### src/rtl/msi_snoop_ctrl.sv
// rtl/msi_snoop_ctrl.sv - MSI coherence state controller for one private cache
//
// Tracks a 2-bit MSI state per line, applies remote bus snoops every cycle and
// turns local CPU accesses into readMiss / invalidate / writeMiss bus requests.
// Signals write-backs but does not move data.
//
// Ports:
//   clock, resetn                 rising-edge clock, asynchronous active-low reset
//   cpu_valid/write/idx, ready    CPU access handshake (sampled when cpu_ready=1)
//   cpu_done                      one-cycle pulse, access complete
//   bus_req_valid/op/idx, ready   local bus request handshake
//   snoop_valid/op/idx            remote bus event, applied every cycle
//   wb_valid, wb_idx              one-cycle write-back pulse and its line
//   state_vec                     line i state at [2i+1:2i]

module msi_snoop_ctrl #(
    parameter int NUM_LINES = 4,
    parameter int IDX_W     = $clog2(NUM_LINES)
) (
    input  logic                   clock,
    input  logic                   resetn,
    input  logic                   cpu_valid,
    input  logic                   cpu_write,
    input  logic [IDX_W-1:0]       cpu_idx,
    output logic                   cpu_ready,
    output logic                   cpu_done,
    output logic                   bus_req_valid,
    output logic [1:0]             bus_req_op,
    output logic [IDX_W-1:0]       bus_req_idx,
    input  logic                   bus_req_ready,
    input  logic                   snoop_valid,
    input  logic [1:0]             snoop_op,
    input  logic [IDX_W-1:0]       snoop_idx,
    output logic                   wb_valid,
    output logic [IDX_W-1:0]       wb_idx,
    output logic [2*NUM_LINES-1:0] state_vec
);

    localparam logic [1:0] ST_I = 2'b00;
    localparam logic [1:0] ST_E = 2'b01;
    localparam logic [1:0] ST_S = 2'b10;

    localparam logic [1:0] OP_RM  = 2'b00;
    localparam logic [1:0] OP_INV = 2'b01;
    localparam logic [1:0] OP_WM  = 2'b10;

    typedef enum logic [1:0] {
        FSM_IDLE = 2'b00,
        FSM_REQ  = 2'b01,
        FSM_DONE = 2'b10
    } fsm_t;

    fsm_t       fsm_q, fsm_d;
    logic [1:0] line_q   [NUM_LINES];
    logic [1:0] line_snp [NUM_LINES];
    logic [1:0] line_d   [NUM_LINES];
    logic       req_write;
    logic       wb_d;
    logic [1:0] cpu_line;
    logic       accept_miss;
    logic [1:0] miss_op;
    logic       grant;
    logic       pend_killed;

    // The unused encoding 2'b11 reads as invalid.
    function automatic logic [1:0] norm(input logic [1:0] s);
        return (s == 2'b11) ? ST_I : s;
    endfunction

    // Snoop effect on every line, plus the post-snoop state of the CPU line.
    always_comb begin
        logic [1:0] cur;
        cur      = ST_I;
        wb_d     = 1'b0;
        cpu_line = ST_I;
        for (int i = 0; i < NUM_LINES; i++) begin
            cur         = norm(line_q[i]);
            line_snp[i] = cur;
            if (snoop_valid && snoop_idx == IDX_W'(i)) begin
                case (cur)
                    ST_E: begin
                        case (snoop_op)
                            OP_RM:  begin line_snp[i] = ST_S; wb_d = 1'b1; end
                            OP_WM:  begin line_snp[i] = ST_I; wb_d = 1'b1; end
                            OP_INV: line_snp[i] = ST_I;
                            default: ;
                        endcase
                    end
                    ST_S: begin
                        if (snoop_op == OP_WM || snoop_op == OP_INV)
                            line_snp[i] = ST_I;
                    end
                    default: ;
                endcase
            end
            // Decide hit/miss on the state the line will hold after this
            // edge, so a same-cycle snoop cannot leave a stale hit behind.
            if (cpu_idx == IDX_W'(i))
                cpu_line = line_snp[i];
        end
    end

    // A pending line is never exclusive, so only a shared->invalid snoop
    // matters; an invalidate request must then be upgraded to writeMiss.
    assign pend_killed = (fsm_q == FSM_REQ) && snoop_valid && (snoop_idx == bus_req_idx)
                         && (snoop_op == OP_WM || snoop_op == OP_INV);

    always_comb begin
        fsm_d         = fsm_q;
        cpu_ready     = 1'b0;
        cpu_done      = 1'b0;
        bus_req_valid = 1'b0;
        accept_miss   = 1'b0;
        miss_op       = OP_RM;
        grant         = 1'b0;
        case (fsm_q)
            FSM_IDLE: begin
                cpu_ready = 1'b1;
                if (cpu_valid) begin
                    if ((!cpu_write && cpu_line != ST_I) || (cpu_write && cpu_line == ST_E)) begin
                        fsm_d = FSM_DONE;
                    end else begin
                        fsm_d       = FSM_REQ;
                        accept_miss = 1'b1;
                        if (!cpu_write)
                            miss_op = OP_RM;
                        else if (cpu_line == ST_S)
                            miss_op = OP_INV;
                        else
                            miss_op = OP_WM;
                    end
                end
            end
            FSM_REQ: begin
                bus_req_valid = 1'b1;
                if (bus_req_ready) begin
                    grant = 1'b1;
                    fsm_d = FSM_DONE;
                end
            end
            FSM_DONE: begin
                cpu_done = 1'b1;
                fsm_d    = FSM_IDLE;
            end
            default: fsm_d = FSM_IDLE;
        endcase
    end

    // Grant target state overrides any same-edge snoop on the pending line.
    always_comb begin
        for (int i = 0; i < NUM_LINES; i++) begin
            line_d[i] = line_snp[i];
            if (grant && bus_req_idx == IDX_W'(i))
                line_d[i] = req_write ? ST_E : ST_S;
        end
    end

    always_ff @(posedge clock or negedge resetn) begin
        if (!resetn) begin
            fsm_q       <= FSM_IDLE;
            req_write   <= 1'b0;
            bus_req_op  <= OP_RM;
            bus_req_idx <= '0;
            wb_valid    <= 1'b0;
            wb_idx      <= '0;
            for (int i = 0; i < NUM_LINES; i++)
                line_q[i] <= ST_I;
        end else begin
            fsm_q    <= fsm_d;
            wb_valid <= wb_d;
            if (wb_d)
                wb_idx <= snoop_idx;
            for (int i = 0; i < NUM_LINES; i++)
                line_q[i] <= line_d[i];
            if (accept_miss) begin
                req_write   <= cpu_write;
                bus_req_idx <= cpu_idx;
                bus_req_op  <= miss_op;
            end else if (!grant && pend_killed && bus_req_op == OP_INV) begin
                bus_req_op <= OP_WM;
            end
        end
    end

    always_comb begin
        state_vec = '0;
        for (int i = 0; i < NUM_LINES; i++)
            state_vec[2*i +: 2] = line_q[i];
    end

endmodule

### config.mk
export PLATFORM = ihp-sg13g2
export DESIGN_NAME = msi_snoop_ctrl
export DESIGN_NICKNAME = d
export VERILOG_FILES = /design/src/rtl/msi_snoop_ctrl.sv
export SDC_FILE = /design/constraint.sdc
export NUM_CORES = 1
export LEC_CHECK = 0
export BUFFER_PORTS_ARGS = -buffer_cell sg13g2_buf_2
export CORE_MARGIN = 22
export CORE_UTILIZATION = 30
export DETAILED_ROUTE_END_ITERATION = 16
export HOLD_SLACK_MARGIN = 0.08
export PLACE_DENSITY_LB_ADDON = 0.1
export RECOVER_POWER = 25
export SLEW_MARGIN = 20
export SYNTH_ARGS = -nofsm -noshare
export SYNTH_HDL_FRONTEND = slang
export SYNTH_SLANG_ARGS = --single-unit
export TNS_END_PERCENT = 30
### constraint.sdc
create_clock -name clock -period 1.6 [get_ports clock]
set_input_delay 0.16 -clock clock [delete_from_list [all_inputs] [get_ports clock]]
set_output_delay 0.16 -clock clock [all_outputs]
set_load 0.02 [all_outputs]
==> results.toml, run 1 <==
[sta]
fmax_mhz = 774
rsz0062_at_grt = "no"
relSlewSlack = 0.899
fin_skew_ns = 0.00573
hold_viol = 0
period_needed_ns = 1.29
setup_tns_ns = 0
worst_slew_pin_slew_ns = 0.254
drv_fanout = 0
finalSetupViolCount = 0
slew_viol_final = 0
fin_crit_sh = 0.807

[global_routing]
grt_use_total = 0.0419
grt_pass1_wl_mm = 7.27
grt_max_degree = 9
antenna_found_initial = 0
grt_pass1_vias = 1131
grt_remaining_overflow = 0

[floorplanning]
dieHeight_um = 129
die_area_um2 = 16600
core_area_um2 = 7030
ios = 30
rows = 22
dieWidth_um = 129
num_tap_cells = 0
start_util = 0.308

[setup_path]
cpMaxStageDelayCell = "nor4_2"
cp_max_fo = 6
path_cells = "buf_2, nor2b_1, nand4_1, a21o_1, and2_1, nor4_2, mux2_1"
critPathKind = "in -> reg"
reg2reg_from = "fsm_q[1]"
crit_buf_inv = 1
critPathMaxStageDelay_ns = 0.23
reg2reg_depth = 6
arrival_ns = 1.36
start_kind = "input port"
worstSetupEndpointType = "flop"
cp_top_family = "simple AND/OR/NAND/NOR gates"
crit_required_ns = 1.67
r2r-end = "bus_req_idx[0]"
rrSetupSlack_ns = 0.36

[clock_network]
cts_root_buf = "buf_4"
clkSinkCount = 18
clockBufferDepth = 2
insertion_delay_ns = 0.19
ctsHoldBuffers = 0
cts_made_buffers = 5
postCtsSetupRepairBufs = 0
cts_resized = 0
clkSlewWorstSetupHoldPaths_ns = 0.04
cts_tree = "done"
cts.htree.levels = 2

[logic_synthesis]
ys_seq_area_frac = 0.407
syn_area_um2 = 2170
dominantRegCellSynth = "dfrbpq_1"
synth_xor_area_frac = 0.0134
synth_comb_area_leader = "simple AND/OR/NAND/NOR gates"
syn_avg_cell_area_um2 = 15.7
synth_top_area_share = 0.407
ys_ff_latch = 18
muxShareOfSynthArea = 0.0796
yosysWarnings = 1
synth.area.top_cells = "dfrbpq_1, o21ai_1, nor2b_1, mux2_2, nand2_1"
yosysTopAreaCell = "dfrbpq_1"
synth-simple-area-share = 0.304
synth-compound-area-share = 0.149
ys_types = 31
syn_nets = 150
netlist_instances = 138

[place]
gp_congestion = 0.481
hpwl_mm = 3.86
placed_cell_area_um2 = 2410
portBuffers = 29

[power]
power.switching_uw = 576
combinationalPowerShare = 0.366
p_sw_frac = 0.310
p_int_uw = 1280
cellPowerDensity_nw_per_um2 = 746
sequentialPowerShare = 0.511
p_leak_uw = 0.288
power.share.clock = 0.123
ir_worst_vdd_mv = 3.02

[layout]
layout_common_cells = "buf_2, dfrbpq_1, o21ai_1"
final_common_cell = "buf_2"
fillerInstances = 489
fin_nets = 189
antenna_cells = 0
design_area_um2 = 2490
drive_above_1_share = 0.226
syn2layout_area_growth_pct = 15.0
utilization = 0.355

[routing]
wirelength_mm = 4.70
final_antenna_net_count = 0
drcViolationCount = 0
detail_route.wl_per_cell_um = 26.5
firstDrtPassIters = 4
num_vias = 1096
drtIter0Drc = 61
via_per_inst = 6.19

[outcome]
status = "finished clean"

[hold_path]
min_from = "cpu_valid"
min_to = "bus_req_op[0]"
hold_depth = 3
hold_class = "in -> reg"

[job]
drv_cap = 0
-- worst max path at each step --
stage | startpoint | to | slack [ns] | depth (start not counted)
final | snoop_valid | bus_req_idx[0] | 0.31 | 7
after global routing | snoop_valid | bus_req_op[0] | 0.22 | 8
after CTS | snoop_valid | bus_req_idx[0] | 0.32 | 7
after detailed placement | snoop_valid | bus_req_idx[1] | 0.12 | 7
after global placement | snoop_valid | bus_req_idx[0] | 0.12 | 7
after floorplan | snoop_op[0] | bus_req_idx[0] | 0.30 | 8
-- power groups by stage --
| stage | registers [µW] | logic, µW | clock network, µW |
|---|---|---|---|
| after floorplan | 1010 | 377 | 0 |
| after global placement | 954 | 696 | 0 |
| after detailed placement | 959 | 690 | 0 |
| after CTS | 952 | 693 | 234 |
| after global routing | 967 | 747 | 256 |
| final | 949 | 680 | 228 |
-- worst reg2reg max path, stage delays in order, from the launching register on --
cell and delay, ns:
dfrbpq_1 0.19, nor2_1 0.15, nand2_1 0.11, nor2_1 0.08, a22oi_1 0.12, nor4_2 0.26, mux2_1 0.21
-- registers in the layout (all words and copies together), names as in the netlist --
name         count
wb_idx           2
bus_req_op       2
fsm_q            2
bus_req_idx      2
req_write        1
state_vec        8
wb_valid         1
-- through the flow --
stage	total power (µW)	setup WS, ns	std cells	hold WS (ns)
after floorplan	1380	0.300	138	0.257
after global placement	1650	0.115	170	0.290
after detailed placement	1650	0.121	170	0.303
after CTS	1880	0.318	177	0.157
after global routing	1970	0.223	177	0.161
final	1860	0.309	177	0.162
-- cells in the mapped netlist, types with 3 or more instances --
cell type   n
o21ai_1    17
mux2_1      3
dfrbpq_1   18
nand3b_1    5
nand4_1     3
nor2_1      8
and2_1      4
nand3_1     3
nor2b_1    14
mux2_2      4
a21o_1      5
inv_1       3
nand2_1    11
and3_1      4
a21oi_1     6
nor3_1      3
nand2b_1    7
-- logic make-up (layout without fill, tap and decap cells) --
| family | after synthesis | count (layout) |
|---|---|---|
| AO/OA/AOI/OAI | 32 | 32 |
| XOR/XNOR | 2 | 2 |
| buffers and inverters | 9 | 48 |
| flip-flops | 18 | 18 |
| multiplexers | 8 | 8 |
| AND/OR/NAND/NOR | 69 | 69 |
-- layer usage --
metal | vias to the layer above | routed length [µm] | track usage
Metal5 | - | 0 | 0
Metal2 | 505 | 2570 | 0.107
Metal1 | 583 | - | -
Metal3 | 8 | 2060 | 0.0659
Metal4 | 0 | 67 | 0
-- area by class of cell --
class	instances	area, µm²	share of cell area
flip-flops and latches	18	882	0.354
clock inverters	2	10.9	0.00437
repair buffers	38	327	0.131
multi-input cells	111	1180	0.475
inverters	3	16.3	0.00655
clock buffers	5	72.6	0.0291
Note: power is estimated with default switching activity, not from simulation.
==> inputs of run 2 (changes only) <==
==> constraint.sdc (replaced) <==
create_clock -name clock -period 1.31 [get_ports clock]
set_input_delay 0.131 -clock clock [delete_from_list [all_inputs] [get_ports clock]]
set_output_delay 0.131 -clock clock [all_outputs]
set_load 0.02 [all_outputs]
==> results.toml, run 2 (synthesized netlist as in run 1, its figures left out) <==
[global_routing]
use_metal2 = 0.106
use_metal3 = 0.0703
grt_pass1_wl_mm = 7.51
grt_use_total = 0.0429
antenna_found_initial = 0
grt_remaining_overflow = 0
grt_pass1_vias = 1194
use_metal4 = 0
grt_max_degree = 9
top_usage_layer = "Metal2"

[power]
p_leak_uw = 0.277
cellPowerDensity_nw_per_um2 = 866
power_uw = 2330
ir_worst_vdd_mv = 5.32

[layout]
antenna_cells = 0
drive_above_1_share = 0.224
utilization = 0.383
multi_input_area_um2 = 1200
final_common_cell = "buf_1"
largest_reg_flops = 8
fillerInstances = 483
design_area_um2 = 2690
layout_common_cells = "buf_1, buf_2, dfrbpq_1"
final-seq-area_um2 = 882
fin_nets = 213
syn2layout_area_growth_pct = 24.1

[sta]
finalSetupViolCount = 0
drv_fanout = 0
fmax_mhz = 821
hold_viol = 0
period_needed_ns = 1.22
rsz0062_at_grt = "no"
fin_skew_ns = 0.00721
relSlewSlack = 0.904
worst_slew_pin_slew_ns = 0.241
fin_crit_sh = 0.930
setup_slack_ns = 0.0915
slew_viol_final = 0

[setup_path]
cp_max_fo = 7
worstSetupEndpointType = "flop"
path_cells = "buf_2, nand3b_1, buf_1, nor2_1, a221oi_1, a21o_1, nor4_2, mux2_1"
cp_top_family = "simple AND/OR/NAND/NOR gates"
crit_required_ns = 1.38
critPathMaxStageDelay_ns = 0.25
reg2reg_from = "state_vec[2]"
cpMaxStageDelayCell = "nor4_2"
crit_path_start = "snoop_idx[0]"
start_kind = "input port"
crit_buf_inv = 2
critPathKind = "in -> reg"
arrival_ns = 1.29

[place]
placed_cell_area_um2 = 2590
portBuffers = 29
pre_cts_ws_ns = -0.0575
hpwl_mm = 4.11
gp_congestion = 0.480

[clock_network]
cts.htree.levels = 2
ctsHoldBuffers = 0
postCtsSetupRepairBufs = 0
cts_root_buf = "buf_4"
clkSlewWorstSetupHoldPaths_ns = 0.04
clockBufferDepth = 2
cts_tree = "done"
insertion_delay_ns = 0.19
cts_resized = 0
cts_made_buffers = 5
clkSinkCount = 18

[floorplanning]
ios = 30
dieHeight_um = 129
start_util = 0.308
core_area_um2 = 7030
die_area_um2 = 16600
rows = 22
num_tap_cells = 0
dieWidth_um = 129

[routing]
num_vias = 1203
via_per_inst = 5.99
wirelength_mm = 5.01
firstDrtPassIters = 4
drcViolationCount = 0
drtIter0Drc = 42
detail_route.wl_per_cell_um = 24.9
final_antenna_net_count = 0

[hold_path]
min_from = "cpu_valid"
hold_class = "in -> reg"

[job]
drv_cap = 0

[outcome]
status = "finished clean"
run 2: per-layer routing:
layer / up-vias / wire length [µm]
Metal5: - / 0
Metal4: 0 / 126
Metal3: 27 / 2210
Metal2: 543 / 2670
Metal1: 633 / -
run 2: worst paths after layout:
path,endpoint,slack (ns),depth (start not counted)
max,bus_req_idx[0],0.09,8
min,bus_req_op[0],0.12,3
max reg2reg,bus_req_idx[0],0.11,6
min reg2reg,wb_idx[1],0.30,2
max in group asynchronous,wb_valid,0.79,2
min in group asynchronous,bus_req_op[1],0.23,1
run 2: power by group:
part	internal (µW)	total [µW]	switching, µW
logic	410	902	492
registers	1040	1140	99.3
clock network	145	284	139
run 2: layout make-up:
class	count	share of cell area
repair buffers	62	0.188
flip-flops and latches	18	0.328
clock buffers	5	0.0270
multi-input cells	111	0.447
inverters	3	0.00607
clock inverters	2	0.00405
run 2: tightest hold or removal path, stage by stage:
cell     delay (ns)
buf_2          0.07
nand4_1        0.04
o21ai_1        0.04
run 2: stage by stage:
stage	std cells	setup TNS, ns	hold slack [ns]
after floorplan	138	0	0.228
after global placement	194	-0.189	0.290
after detailed placement	194	-0.215	0.297
after CTS	201	0	0.119
after global routing	201	0	0.126
final	201	0	0.123
